--- src/rtl/frame_min_max_pkg.sv ---
// Shared definitions for the frame min/max tracker: sample width and control states.
package frame_min_max_pkg;

   localparam int unsigned DATA_WIDTH = 8;

   typedef enum logic [1:0] {
      IDLE   = 2'd0,
      ACCUM  = 2'd1,
      RESULT = 2'd2
   } state_e;

endpackage

--- src/rtl/comparator_8_bit.sv ---
// Unsigned magnitude comparator: flags a_i greater/equal/less than b_i.
module comparator_8_bit
   import frame_min_max_pkg::*;
(
   input  logic [DATA_WIDTH-1:0] a_i,
   input  logic [DATA_WIDTH-1:0] b_i,
   output logic                  gt_o,
   output logic                  eq_o,
   output logic                  lt_o
);

   assign gt_o = (a_i > b_i);
   assign eq_o = (a_i == b_i);
   assign lt_o = (a_i < b_i);

endmodule

--- src/rtl/frame_min_max_tracker.sv ---
// Tracks max/min of an unsigned 8-bit sample frame, plus first-occurrence indices,
// and returns the result over a valid/ready handshake.
module frame_min_max_tracker
   import frame_min_max_pkg::*;
#(
   parameter  int unsigned FRAME_LEN = 16,
   localparam int unsigned IDX_WIDTH = $clog2(FRAME_LEN)
) (
   input  logic                  clk_in,
   input  logic                  rst_n_in,
   input  logic                  start_in,
   input  logic                  abort_in,
   input  logic                  s_valid_in,
   input  logic [DATA_WIDTH-1:0] s_data_in,
   output logic                  s_ready_out,
   output logic                  r_valid_out,
   input  logic                  r_ready_in,
   output logic [DATA_WIDTH-1:0] max_out,
   output logic [DATA_WIDTH-1:0] min_out,
   output logic [IDX_WIDTH-1:0]  max_idx_out,
   output logic [IDX_WIDTH-1:0]  min_idx_out,
   output logic                  busy_out
);

   localparam int unsigned            CNT_WIDTH = IDX_WIDTH + 1;
   localparam logic [CNT_WIDTH-1:0]   LAST_IDX  = CNT_WIDTH'(FRAME_LEN - 1);

   state_e                  state_q,   state_d;
   logic [CNT_WIDTH-1:0]    cnt_q,     cnt_d;
   logic                    s_ready_q, s_ready_d;
   logic                    r_valid_q, r_valid_d;
   logic                    busy_q,    busy_d;
   logic [DATA_WIDTH-1:0]   max_q,     max_d;
   logic [DATA_WIDTH-1:0]   min_q,     min_d;
   logic [IDX_WIDTH-1:0]    max_idx_q, max_idx_d;
   logic [IDX_WIDTH-1:0]    min_idx_q, min_idx_d;

   logic max_gt, max_eq, max_lt;
   logic min_gt, min_eq, min_lt;
   logic accept;
   logic first_sample;
   logic upd_max;
   logic upd_min;
   logic [IDX_WIDTH-1:0] cur_idx;

   comparator_8_bit u_cmp_max (
      .a_i  (s_data_in),
      .b_i  (max_q),
      .gt_o (max_gt),
      .eq_o (max_eq),
      .lt_o (max_lt)
   );

   comparator_8_bit u_cmp_min (
      .a_i  (s_data_in),
      .b_i  (min_q),
      .gt_o (min_gt),
      .eq_o (min_eq),
      .lt_o (min_lt)
   );

   // Abort must block a sample in the same cycle, so it gates the registered ready.
   assign s_ready_out  = s_ready_q & ~abort_in;
   assign accept       = s_valid_in & s_ready_out;
   assign first_sample = (cnt_q == '0);
   assign cur_idx      = cnt_q[IDX_WIDTH-1:0];
   assign upd_max      = max_gt & ~(max_eq | max_lt);
   assign upd_min      = min_lt & ~(min_eq | min_gt);

   assign r_valid_out  = r_valid_q;
   assign busy_out     = busy_q;
   assign max_out      = max_q;
   assign min_out      = min_q;
   assign max_idx_out  = max_idx_q;
   assign min_idx_out  = min_idx_q;

   // Next-state and next-output computation.
   always_comb begin
      state_d   = state_q;
      cnt_d     = cnt_q;
      s_ready_d = s_ready_q;
      r_valid_d = r_valid_q;
      busy_d    = busy_q;
      max_d     = max_q;
      min_d     = min_q;
      max_idx_d = max_idx_q;
      min_idx_d = min_idx_q;

      case (state_q)
         IDLE: begin
            if (start_in) begin
               state_d   = ACCUM;
               cnt_d     = '0;
               s_ready_d = 1'b1;
               busy_d    = 1'b1;
            end
         end

         ACCUM: begin
            if (abort_in) begin
               state_d   = IDLE;
               cnt_d     = '0;
               s_ready_d = 1'b0;
               r_valid_d = 1'b0;
               busy_d    = 1'b0;
            end else if (accept) begin
               cnt_d = cnt_q + CNT_WIDTH'(1);
               if (first_sample) begin
                  max_d     = s_data_in;
                  min_d     = s_data_in;
                  max_idx_d = '0;
                  min_idx_d = '0;
               end else begin
                  if (upd_max) begin
                     max_d     = s_data_in;
                     max_idx_d = cur_idx;
                  end
                  if (upd_min) begin
                     min_d     = s_data_in;
                     min_idx_d = cur_idx;
                  end
               end
               if (cnt_q == LAST_IDX) begin
                  state_d   = RESULT;
                  s_ready_d = 1'b0;
                  r_valid_d = 1'b1;
               end
            end
         end

         RESULT: begin
            if (abort_in) begin
               state_d   = IDLE;
               cnt_d     = '0;
               r_valid_d = 1'b0;
               busy_d    = 1'b0;
            end else if (r_ready_in) begin
               state_d   = IDLE;
               r_valid_d = 1'b0;
               busy_d    = 1'b0;
            end
         end

         default: begin
            state_d   = IDLE;
            cnt_d     = '0;
            s_ready_d = 1'b0;
            r_valid_d = 1'b0;
            busy_d    = 1'b0;
         end
      endcase
   end

   always_ff @(posedge clk_in or negedge rst_n_in) begin
      if (!rst_n_in) begin
         state_q   <= IDLE;
         cnt_q     <= '0;
         s_ready_q <= 1'b0;
         r_valid_q <= 1'b0;
         busy_q    <= 1'b0;
         max_q     <= '0;
         min_q     <= '0;
         max_idx_q <= '0;
         min_idx_q <= '0;
      end else begin
         state_q   <= state_d;
         cnt_q     <= cnt_d;
         s_ready_q <= s_ready_d;
         r_valid_q <= r_valid_d;
         busy_q    <= busy_d;
         max_q     <= max_d;
         min_q     <= min_d;
         max_idx_q <= max_idx_d;
         min_idx_q <= min_idx_d;
      end
   end

endmodule

--- config.mk ---
export PLATFORM = asap7
export DESIGN_NAME = frame_min_max_tracker
export DESIGN_NICKNAME = d
export VERILOG_FILES = /design/src/rtl/frame_min_max_pkg.sv /design/src/rtl/comparator_8_bit.sv /design/src/rtl/frame_min_max_tracker.sv
export SDC_FILE = /design/constraint.sdc
export NUM_CORES = 1
export LEC_CHECK = 0
export ABC_CLOCK_PERIOD_IN_PS = 215
export BUFFER_PORTS_ARGS = -buffer_cell BUFx4_ASAP7_75t_R
export CORE_MARGIN = 2
export CORE_UTILIZATION = 58
export CORNER = BC
export DETAILED_ROUTE_END_ITERATION = 10
export PLACE_DENSITY = 0.82
export SLEW_MARGIN = 20
export SYNTH_ARGS = -nofsm -noshare
export SYNTH_HDL_FRONTEND = slang
export SYNTH_SLANG_ARGS = --single-unit
--- constraint.sdc ---
# times in ps, capacitances in fF
create_clock -name clk_in -period 215 [get_ports clk_in]
set_input_delay 10.75 -clock clk_in [delete_from_list [all_inputs] [get_ports clk_in]]
set_output_delay 10.75 -clock clk_in [all_outputs]
set_load 2 [all_outputs]
## After elaboration in Yosys (flattened, before gate mapping)

Cells that the tools add are included.

| storage, ports and cells | value |
|---|---|
| register bits | 34 |
| bits in latches | 0 |
| RAM bits | 0 |
| bits in read-only memories | 0 |
| input bits | 14 |
| output and inout port bits | 27 |
| word-level logic and storage cells | 80 |
| memories kept | 0 |

| cells by class | value |
|---|---|
| add/subtract/negate cells | 1 |
| $mul | 0 |
| div/mod/pow operators | 0 |
| $lt $le $gt $ge | 4 |
| equal/unequal tests | 11 |
| shifts and indexed selects | 0 |
| multiplexer cells | 33 |
| bitwise gates (word level) | 11 |
| reductions and logical operators | 11 |

Operator list:

| cell | number |
|---|---|
| $mux 8 | 4 |
| $mux 5 | 4 |
| $reduce_and 4->1 | 5 |
| $eq 8x8->1 | 2 |
| $gt 8x8->1 | 2 |
| $lt 8x8->1 | 2 |
| $mux 4 | 4 |
| $pmux 5 s3 | 1 |
| $mux 2 | 6 |
| $mux 1 | 10 |
| $ne 3x3->1 const B | 3 |
| $pmux 1 s3 | 3 |
| $ne 2x2->1 const B | 3 |
| $pmux 2 s3 | 1 |
| $reduce_and 3->1 | 2 |
| $add 5x1->5 const B | 1 |
| $eq 5x4->1 const B | 1 |
| $logic_not 5->1 | 1 |
| $not 1->1 | 5 |
| $and 1x1->1 | 4 |
| $reduce_bool 2->1 | 2 |
| $eq 2x1->1 const B | 1 |
| $eq 2x2->1 const B | 1 |
| $logic_not 2->1 | 1 |
| $or 1x1->1 | 2 |

## Longest topological paths before layout

Gate-level depths: netlist of the first run.

| logic depth | value |
|---|---|
| depth in word-level cells | 6 |
| gate-level depth with buffers | 8 |
| gate-level depth less buffers | 5 |

## Hierarchy

From an unflattened synthesis of the first run, not the netlist that was laid out.

| second synthesis, totals | value |
|---|---|
| cells, all modules | 253 |
| area, all modules | 32.805 um2 |

Modules (own cells, without submodules):

| module | instances | cells an instance | area an instance (um2) | sequential area each (um2) |
|---|---|---|---|---|
| frame_min_max_tracker | 1 | 185 | 25.573 | 12.889 |
| comparator_8_bit | 2 | 34 | 3.616 | 0.000 |

## Least setup slack after synthesis of the first run

Ideal clock, no wire load.

| timing | value |
|---|---|
| kind | reg2reg |
| start | reg cnt_q[0] |
| end | reg max_q[3], in the netlist max_out[3] |
| library setup time | 14.7 ps |
| data arrival time | 189.6 ps |
| required time | 200.3 ps |
| setup slack | 10.7 ps |
| cell stages (with the launch flop) | 7 |
| path buffers | 1 |
| clock period less this slack | 204.3 ps |
| cell sequence | DFFASRHQNx1 AND5x1 OR5x1 OAI21x1 BUFx4f AO211x2 OA21x2 |

| between the ends | value |
|---|---|
| word-level cells in the longest chain between the ends | 3 |
| elaborated cells between the ends (all ways) | 4 |
| those cells by class | mux: 1; reduce/logical: 3 |

RTL lines:

| item | line | RTL |
|---|---|---|
| from (decl) | frame_min_max_tracker.sv:29 | `logic [CNT_WIDTH-1:0] cnt_q, cnt_d;` |
| from (signal assigned) | frame_min_max_tracker.sv:167 | `cnt_q <= cnt_d;` |
| $logic_not 5->1 (*) | frame_min_max_tracker.sv:65 | `assign first_sample = (cnt_q == '0);` |
| $reduce_bool 2->1 (no line) | -- |  |
| $reduce_and 4->1 (no line) | -- |  |
| to (signal assigned) | frame_min_max_tracker.sv:171 | `max_q <= max_d;` |
| to (decl) | frame_min_max_tracker.sv:33 | `logic [DATA_WIDTH-1:0] max_q, max_d;` |

Every way passes the cells marked *; elsewhere a longest branch is shown, timed or not.
A chain may end at the register's enable or synchronous reset.

## Final worst setup path of the first run

| timing | value |
|---|---|
| start | reg max_q[6], in the netlist max_out[6] |
| end | reg max_q[7], in the netlist max_out[7] |

| between the ends | value |
|---|---|
| word-level cells in the longest chain between the ends | 6 |
| elaborated cells between the ends (all ways) | 8 |
| those cells by class | order compare: 2; eq/ne: 1; bitwise: 3; reduce/logical: 2 |

RTL lines:

| item | line | RTL |
|---|---|---|
| $lt 8x8->1 / $eq 8x8->1 (equally long branches) | comparator_8_bit.sv:14, comparator_8_bit.sv:13 |  |
| $or 1x1->1 | frame_min_max_tracker.sv:67 | `assign upd_max = max_gt & ~(max_eq \| max_lt);` |
| $not 1->1 | frame_min_max_tracker.sv:67 |  |
| $and 1x1->1 (*) | frame_min_max_tracker.sv:67 |  |
| $reduce_bool 2->1 (no line) (*) | -- |  |
| $reduce_and 4->1 (no line) (*) | -- |  |

Marked as above.

==> results of run 1 <==
registers in the layout (all words and copies together) (netlist names):
register	cells
cnt_q	5
busy_out	1
state_q	2
s_ready_q	1
max_idx_out	4
r_valid_out	1
min_out	8
min_idx_out	4
max_out	8
final timing paths:
check	cells past startpoint	slack (ps)	start	endpoint
max in group asynchronous	3	169	rst_n_in	max_out[4]
setup reg to reg	6	5	max_out[6]	max_out[7]
hold reg to reg	1	40	r_valid_out	r_valid_out
hold / removal	3	4	s_data_in[0]	max_out[0]
min in group asynchronous	3	15	rst_n_in	busy_out
setup / recovery	6	5	max_out[6]	max_out[7]
repair_timing:
action | CTS | global route
hold buffers | 5 | 0
setup endpoints to repair | 0 | 12
setup buffers | 0 | 1
endpoints found under the hold margin | 35 | 0
cell families after synthesis:
family | Yosys count
AOI/OAI and AO/OA | 78
xor gates and xnor gates | 10
adders and majority gates | 3
buffers and inverters | 61
DFF | 34
other | 1
and+or+nand+nor | 85
critical path: stages, from the launching register on:
cell and delay [ps]:
DFFASRHQNx1 54, XNOR2x1 21, OR5x1 37, OAI21x1 16
BUFx3 25, AO211x2 23, OA21x2 16
cell usage in the layout (no fill, tap or decap), types with 2 or more instances in the layout:
| cell | count |
|---|---|
| OR4x1 | 2 |
| NOR2x1 | 4 |
| OR5x1 | 16 |
| XNOR2x1 | 3 |
| AO211x2 | 13 |
| AND3x1 | 12 |
| AND2x2 | 6 |
| OA22x2 | 2 |
| AO22x1 | 2 |
| BUFx3 | 20 |
| AO21x1 | 21 |
| AND5x1 | 4 |
| BUFx4 | 40 |
| XNOR2x2 | 7 |
| OAI21x1 | 3 |
| DFFASRHQNx1 | 34 |
| OR3x1 | 7 |
| OA222x2 | 8 |
| AOI21x1 | 2 |
| OAI22x1 | 4 |
| OR2x2 | 22 |
| TIEHIx1 | 34 |
| BUFx2 | 10 |
| AOI22x1 | 3 |
| NAND2x1 | 8 |
| AOI211x1 | 2 |
| OA21x2 | 15 |
| INVx1 | 37 |
| MAJx2 | 3 |
metrics by stage:
step	utilization	hold slack [ps]	area, sq um
final	0.7255	3.846	45.71
after floorplan	-	-6.154	39.58
after global routing	0.7255	2.195	45.71
after global placement	0.7089	23.42	44.66
after CTS	0.7232	2.669	45.56
after detailed placement	0.7089	23.36	44.66
area by class of cell:
class | count | area [sq um]
Clock buffer | 6 | 0.5395
Fill cell | 353 | 17.29
Inverter | 37 | 1.618
Tie cell | 34 | 1.487
Timing Repair Buffer | 66 | 6.342
Tap cell | 58 | 1.691
Sequential cell | 34 | 12.89
Multi-Input combinational cell | 176 | 21.14
report_power, final:
part / internal (mW) / leakage [nW] / total (mW) / switching [mW]
sequential: 0.343 / 3.80 / 0.413 / 0.0702
combinational: 0.530 / 20.7 / 0.974 / 0.444
clock: 0.0524 / 0.370 / 0.129 / 0.0766
total: 0.925 / 24.9 / 1.52 / 0.591
per-layer routing:
| metal | share of wire | routed length (microns) | vias to the layer above | track usage |
|---|---|---|---|---|
| M2 | 0.33 | 275 | 1591 | 0.1451 |
| M1 | - | - | 1104 | - |
| M3 | 0.52 | 426 | 228 | 0.1479 |
| M5 | 0.028 | 23 | 0 | 0.01571 |
| M6 | 0 | 0 | 0 | 0 |
| M4 | 0.12 | 99 | 39 | 0.02201 |
| M7 | 0 | 0 | - | 0 |
==> results.cfg, run 1 <==
[clock_tree]
clock_sinks = 34
root_buffer = BUFx2
clk_pin_slew_worst_paths_ps = 23
clockBufferDepth = 2
cts_tree = built
htreeDepth = 2
numCtsBuffers = 5
cts_resized = 0
clk_latency_ps = 38

[drt]
drt_wl_total_microns = 826
avgViaCountPerCell = 7.207
drt-wirelength-per-cell_microns = 2.010
firstDrtPassIters = 4
postRouteAntennaNets = 0
drc = 0
via_count = 2962
drt_first_iter_violations = 91

[synthesis]
synth_comb_area_leader = compound AO/OA/AOI/OAI gates
synth_area_leader_cell = DFFASRHQNx1
ys.flop_type = DFFASRHQNx1
netlist_top_cells_area = DFFASRHQNx1 (34%), AO211x2 (8.0%), OR2x2 (5.0%)
synthSimpleGateAreaFrac = 0.2194
seq_area_frac_synth = 0.3379
syn_avg_cell_area_sq_um = 0.1402
synth_most_common_cell = INVx1
ys_seq_elements = 34
synth_top_area_frac = 0.3379
synth_cell_type_count = 39
syn_area_sq_um = 38.14
synth_xor_area_frac = 0.04320
async_flop_share = 1.000
synth_compound_area_frac = 0.2813
synth.top_cells.by_count = INVx1 (37), DFFASRHQNx1 (34), OR2x2 (22), AO21x1 (21), OR5x1 (16)
yosys_warnings = 1
syn_inst = 272
synth_adder_area_share = 0.01032

[critical_path]
critPathRequiredTime_ps = 239
startpoint_type = flop
cp-end-kind = flop
path_class = flop to flop
critPathArrivalTime_ps = 233
critical_path.max_fanout = 12

[sta]
slew_viol_final = 0
rsz0062_at_grt = false
setup-violations-final = 0
tightest_slew_ps = 118.9
clock.fmax_ghz = 4.773
slew-limit-headroom = 0.6286
finalSetupTns_ps = 0
post-route-period-util = 0.9744
fin_ws_ps = 5.495
finalHoldViolCount = 0
min_period_ps = 209.5
skew_ps = 3.843

[layout]
drive_gt1_frac = 0.4306
nets = 368
n_antenna_cell = 0
area_growth_syn_to_layout_pct = 19.84
stdcell_count = 411

[floorplan]
die_area_sq_um = 146.6
fp.dieW_microns = 12.11
core_area_sq_um = 63.00
die_h_microns = 12.11
start_util = 0.6054
io-pin-count = 41
row_count = 29

[power_and_ir_drop]
ir_worst_vdd_mv = 5.870
power_mw = 1.516
powerDensity_mw_per_mm2 = 33170
leakagePower_nw = 24.88

[hold_path]
min-delay-path-class = input port to flop

[global_route]
grt_pass1_wl_mm = 1.338
grt_overflow = 0
grt_pass1_vias = 2718
track_usage = 0.06864
grt_max_degree = 35

[place]
routabilityCongestion = 0.5542
place_inst = 399
place_ws_ps = 3.861
dp_hpwl_microns = 628.7
port_buffers = 40

[status]
status = completed

[job]
cap_violations = 0
Power figures use the tool's default switching activity.
==> run 2, diff against run 1 <==
--- a/config.mk
+++ b/config.mk
@@ -11,7 +11,7 @@
 export CORE_UTILIZATION = 58
 export CORNER = BC
 export DETAILED_ROUTE_END_ITERATION = 10
-export PLACE_DENSITY = 0.82
+export PLACE_DENSITY_LB_ADDON = 0.2
 export SLEW_MARGIN = 20
 export SYNTH_ARGS = -nofsm -noshare
 export SYNTH_HDL_FRONTEND = slang
==> run 2 against run 1 <==
  * Worst hold slack worse by 1.7 ps
  * Clock power hardly changed
  * Critical path depth decreased by 1
  * Critical path type unchanged
  * Largest cell class unchanged
  * Largest power group unchanged
  * Highest routed layer unchanged
==> results.cfg, run 2 (same netlist as run 1, synthesis figures left out) <==
[hold_path]
hp-start = start_in
min-delay-path-class = input port to flop

[sta]
finalSetupTns_ps = 0
setup-violations-final = 0
clock.fmax_ghz = 4.827
rsz0062_at_grt = false
slew_viol_final = 0
min_period_ps = 207.2
finalHoldViolCount = 0
slew-limit-headroom = 0.6321
holdWs_ps = 2.142
tightest_slew_ps = 117.7
skew_ps = 4.128
post-route-period-util = 0.9635

[clock_tree]
root_buffer = BUFx2
clk_latency_ps = 40
clk_pin_slew_worst_paths_ps = 25
cts_tree = built
clock_sinks = 34
htreeDepth = 2
numCtsBuffers = 5
clockBufferDepth = 2

[layout]
seqCellArea_sq_um = 12.89
fillCellCount = 350
utilization = 0.7253
multi_input_area_sq_um = 21.14
drive_gt1_frac = 0.4322
layout_common_cells = BUFx4 (40), INVx1 (37), DFFASRHQNx1 (34), TIEHIx1 (34), OR2x2 (22)
area_growth_syn_to_layout_pct = 19.80
nets = 367
n_antenna_cell = 0
final_common_cell = BUFx4

[place]
port_buffers = 40
routabilityCongestion = 0.5565
dp_hpwl_microns = 626.7

[global_route]
grt_pass1_vias = 2667
m3_usage = 0.1436
grt_use_m4 = 0.01664
use_m2 = 0.1465
track_usage = 0.06777
grt_max_degree = 35
busiest_layer = M2
grt_overflow = 0
grt_pass1_wl_mm = 1.317

[drt]
firstDrtPassIters = 4
drt_wl_total_microns = 828
avgViaCountPerCell = 7.167
drt-wirelength-per-cell_microns = 2.010
via_count = 2953
postRouteAntennaNets = 0
drt_first_iter_violations = 91
drc = 0

[critical_path]
startpoint_type = flop
critPathRequiredTime_ps = 240
crit_start = cnt_q[0]
critPathArrivalTime_ps = 232
cp-end-kind = flop
critical_path.max_fanout = 13
r2r-start = cnt_q[0]
path_class = flop to flop

[floorplan]
fp.dieW_microns = 12.11
io-pin-count = 41
start_util = 0.6054
die_area_sq_um = 146.6
row_count = 29
core_area_sq_um = 63.00
die_h_microns = 12.11

[status]
status = completed

[power_and_ir_drop]
leakagePower_nw = 24.85
powerDensity_mw_per_mm2 = 32880
ir_worst_vdd_mv = 6.507

[job]
cap_violations = 0
-- run 2: cell types whose count changed in the layout (fill, tap and decap cells not counted) --
cell    change
BUFx3       -4
INVx3       +1
BUFx6f      +1
BUFx8       -1
BUFx2       +4
-- run 2: final timing paths --
kind,end,slack [ps],depth (start not counted)
worst max-delay path,min_out[3],8,5
worst min register to register,r_valid_out,41,1
worst max register to register,min_out[3],8,5
max in group asynchronous,cnt_q[1],174,3
worst min-delay path,state_q[0],2,3
min in group asynchronous,max_out[1],13,3
-- run 2: cell type report --
type | instances | area share
Clock buffer | 7 | 0.01117
Clock inverter | 1 | 0.001595
Inverter | 37 | 0.03542
Multi-Input combinational cell | 176 | 0.4627
Sequential cell | 34 | 0.2821
Tap cell | 58 | 0.03701
Tie cell | 34 | 0.03255
Timing Repair Buffer | 65 | 0.1375
-- run 2: metal layers --
layer  wire (microns)  vias to the layer above
M6                  0                        0
M5                 26                        0
M4                 85                       35
M3                427                      226
M2                289                     1589
M1                  -                     1103
M7                  0                        -
-- run 2: stage by stage --
| step | power [mW] | cells | setup slack (ps) | cell area [sq um] |
|---|---|---|---|---|
| floorplan | 1.143 | 305 | 10.75 | 39.58 |
| global placement | 1.362 | 396 | 9.934 | 44.45 |
| detailed placement | 1.372 | 396 | 7.116 | 44.45 |
| CTS | 1.503 | 409 | 2.936 | 45.40 |
| global route | 1.560 | 412 | 2.531 | 45.69 |
| finish | 1.503 | 412 | 7.849 | 45.69 |
-- run 2: report_power, final --
| group | internal (mW) | switching, mW |
|---|---|---|
| clock network | 0.0457 | 0.0841 |
| registers | 0.342 | 0.0729 |
| logic | 0.520 | 0.438 |
-- run 2: timing repair --
item                                   CTS  global route
setup buffers                            0             1
resized for setup                        0             0
endpoints found under the hold margin   35             2
hold buffers                             5             2
setup endpoints to repair                0            12
-- run 2: critical path, stage by stage, from the launching register on --
cell and delay (ps):
DFFASRHQNx1 54, AND5x1 29, BUFx3 23, NAND2x1 37, OA222x2 31, AND3x1 18
==> run 3, diff against run 2 <==
--- a/config.mk
+++ b/config.mk
@@ -5,10 +5,10 @@
 export SDC_FILE = /design/constraint.sdc
 export NUM_CORES = 1
 export LEC_CHECK = 0
-export ABC_CLOCK_PERIOD_IN_PS = 215
+export ABC_CLOCK_PERIOD_IN_PS = 182
 export BUFFER_PORTS_ARGS = -buffer_cell BUFx4_ASAP7_75t_R
-export CORE_MARGIN = 2
-export CORE_UTILIZATION = 58
+export CORE_MARGIN = 0.5
+export CORE_UTILIZATION = 53
 export CORNER = BC
 export DETAILED_ROUTE_END_ITERATION = 10
 export PLACE_DENSITY_LB_ADDON = 0.2
==> constraint.sdc (replaced) <==
# times in ps, capacitances in fF
create_clock -name clk_in -period 182 [get_ports clk_in]
set_input_delay 9.1 -clock clk_in [delete_from_list [all_inputs] [get_ports clk_in]]
set_output_delay 9.1 -clock clk_in [all_outputs]
set_load 2 [all_outputs]
==> run 3 against run 2 <==
  * The run now ends with setup timing unresolved
  * Register-to-register slack lost 23 ps
  * Sequential share of layout area shrank 2.5 points
  * Via count grew 3.2%
  * Power grew 31%
  * Combinational power grew 35%
  * Sequential cell count is the same
  * Core utilization shrank 1.5 points
  * Largest power group unchanged
==> results.cfg, run 3 (same netlist as run 1, synthesis figures left out) <==
[critical_path]
critical_path.cell_chain = XNOR2x1 -> OR5x1 -> AO221x2 -> AOI21x1 -> BUFx3 -> OA21x2
critPathMaxStageDelay_ps = 50
startpoint_type = flop
path_class = flop to flop
cp_slowest_cell = DFFASRHQNx1
r2r-start = max_out[6]
reg2reg_setup_slack_ps = -15
worstReg2RegEnd = max_out[2]
reg2reg_depth = 6
crit_start = max_out[6]
cp-end-kind = flop
critPathArrivalTime_ps = 222
critPathRequiredTime_ps = 207
endpoint = max_out[2]
critical_path.max_fanout = 4

[sta]
fin_ws_ps = -15.18
clock.fmax_ghz = 5.072
post-route-period-util = 1.083
tightest_slew_ps = 111.7
finalHoldViolCount = 0
rsz0062_at_grt = true
slew_viol_final = 0
min_period_ps = 197.2
finalSetupTns_ps = -247.9
skew_ps = 3.881
slew-limit-headroom = 0.6510
setup-violations-final = 24
holdWs_ps = 1.373

[global_route]
grt_overflow = 0
track_usage = 0.1168
grt_max_degree = 35
use_m2 = 0.2673
busiest_layer = M2
grt_use_m4 = 0.02487
grt_pass1_wl_mm = 1.333
m3_usage = 0.2514
grt_pass1_vias = 2923

[layout]
final_common_cell = BUFx3
fillCellCount = 374
drive_gt1_frac = 0.5000
area_growth_syn_to_layout_pct = 31.23
fin_area_sq_um = 50.05
n_antenna_cell = 0
nets = 403
layout_common_cells = BUFx3 (43), BUFx4 (40), INVx1 (35)

[floorplan]
die_area_sq_um = 89.93
fp.dieW_microns = 9.483
die_h_microns = 9.483
start_util = 0.5409
io-pin-count = 41
row_count = 31
core_area_sq_um = 70.51

[clock_tree]
clockBufferDepth = 2
clk_latency_ps = 38
clock_sinks = 34
htreeDepth = 2
numCtsBuffers = 5
clk_pin_slew_worst_paths_ps = 23
cts_tree = built
root_buffer = BUFx2

[status]
status = finished, violations left
violations = setup timing

[power_and_ir_drop]
powerDensity_mw_per_mm2 = 39390
ir_worst_vdd_mv = 6.861
leakagePower_nw = 29.61

[drt]
via_count = 3048
postRouteAntennaNets = 0
avgViaCountPerCell = 6.743
drt_first_iter_violations = 87
drt-wirelength-per-cell_microns = 1.737
drt_wl_total_microns = 785
drc = 0
firstDrtPassIters = 4

[job]
cap_violations = 0

[place]
place_ws_ps = -16.58
post_dp_cell_area_sq_um = 47.92
dp_hpwl_microns = 592.9
port_buffers = 40
routabilityCongestion = 0.5600

[hold_path]
min-delay-path-class = input port to flop
## run 3: through the flow
stage	utilization	total power, mW	cells
2_1_floorplan	-	1.357	305
3_3_place_gp	0.6797	1.722	432
3_5_place_dp	0.6797	1.735	432
4_1_cts	0.7070	1.968	450
5_1_grt	0.7099	2.041	452
6_report	0.7099	1.972	452
## run 3: how the worst min path moves through the flow
| stage | endpoint | slack [ps] | depth (start not counted) | startpoint |
|---|---|---|---|---|
| global placement | s_ready_q | 21 | 1 | rst_n_in |
| finish | max_out[3] | 1 | 3 | s_data_in[3] |
| floorplan | busy_out | -8 | 0 | rst_n_in |
| CTS | busy_out | 0.6 | 3 | start_in |
| detailed placement | s_ready_q | 21 | 1 | rst_n_in |
| global route | max_out[3] | 0.5 | 3 | s_data_in[3] |
## run 3: critical path: cells and delay by family, from the launching register on
kind | cells | cell delay, ps
flip-flops | 1 | 50
buffers and inverters | 1 | 17
XOR/XNOR | 1 | 20
AO/OA/AOI/OAI | 3 | 60
AND/OR/NAND/NOR | 1 | 36
## run 3: repair_timing
item / 4_1_cts / 5_1_grt
hold buffers: 4 / 2
hold endpoints to repair: 35 / 4
cloned: 1 / 0
gates resized for setup: 9 / 1
pin swaps: 22 / 5
setup buffers: 5 / 0
setup endpoints to repair: 24 / 26
## run 3: area by class of cell
cell class / instances / area (sq um) / share of cell area
well taps: 62 / 1.808 / 0.03612
flip-flops and latches: 34 / 12.89 / 0.2575
repair buffers: 101 / 9.973 / 0.1992
inverters: 37 / 1.648 / 0.03292
clock buffers: 8 / 0.8456 / 0.01689
tie cells: 34 / 1.487 / 0.02971
multi-input cells: 176 / 21.40 / 0.4276
## run 3: report_power, final
group,switching [mW],leakage [nW],internal [mW],total [mW]
sequential,0.0753,3.80,0.405,0.480
combinational,0.556,25.2,0.733,1.29
clock,0.0969,0.641,0.106,0.202
total,0.728,29.6,1.24,1.97
## run 3: per-layer routing
metal  up-vias  wire, microns
M1        1174              -
M3         185            416
M5           0             16
M7           -              0
M2        1662            279
M6           0              0
M4          27             72
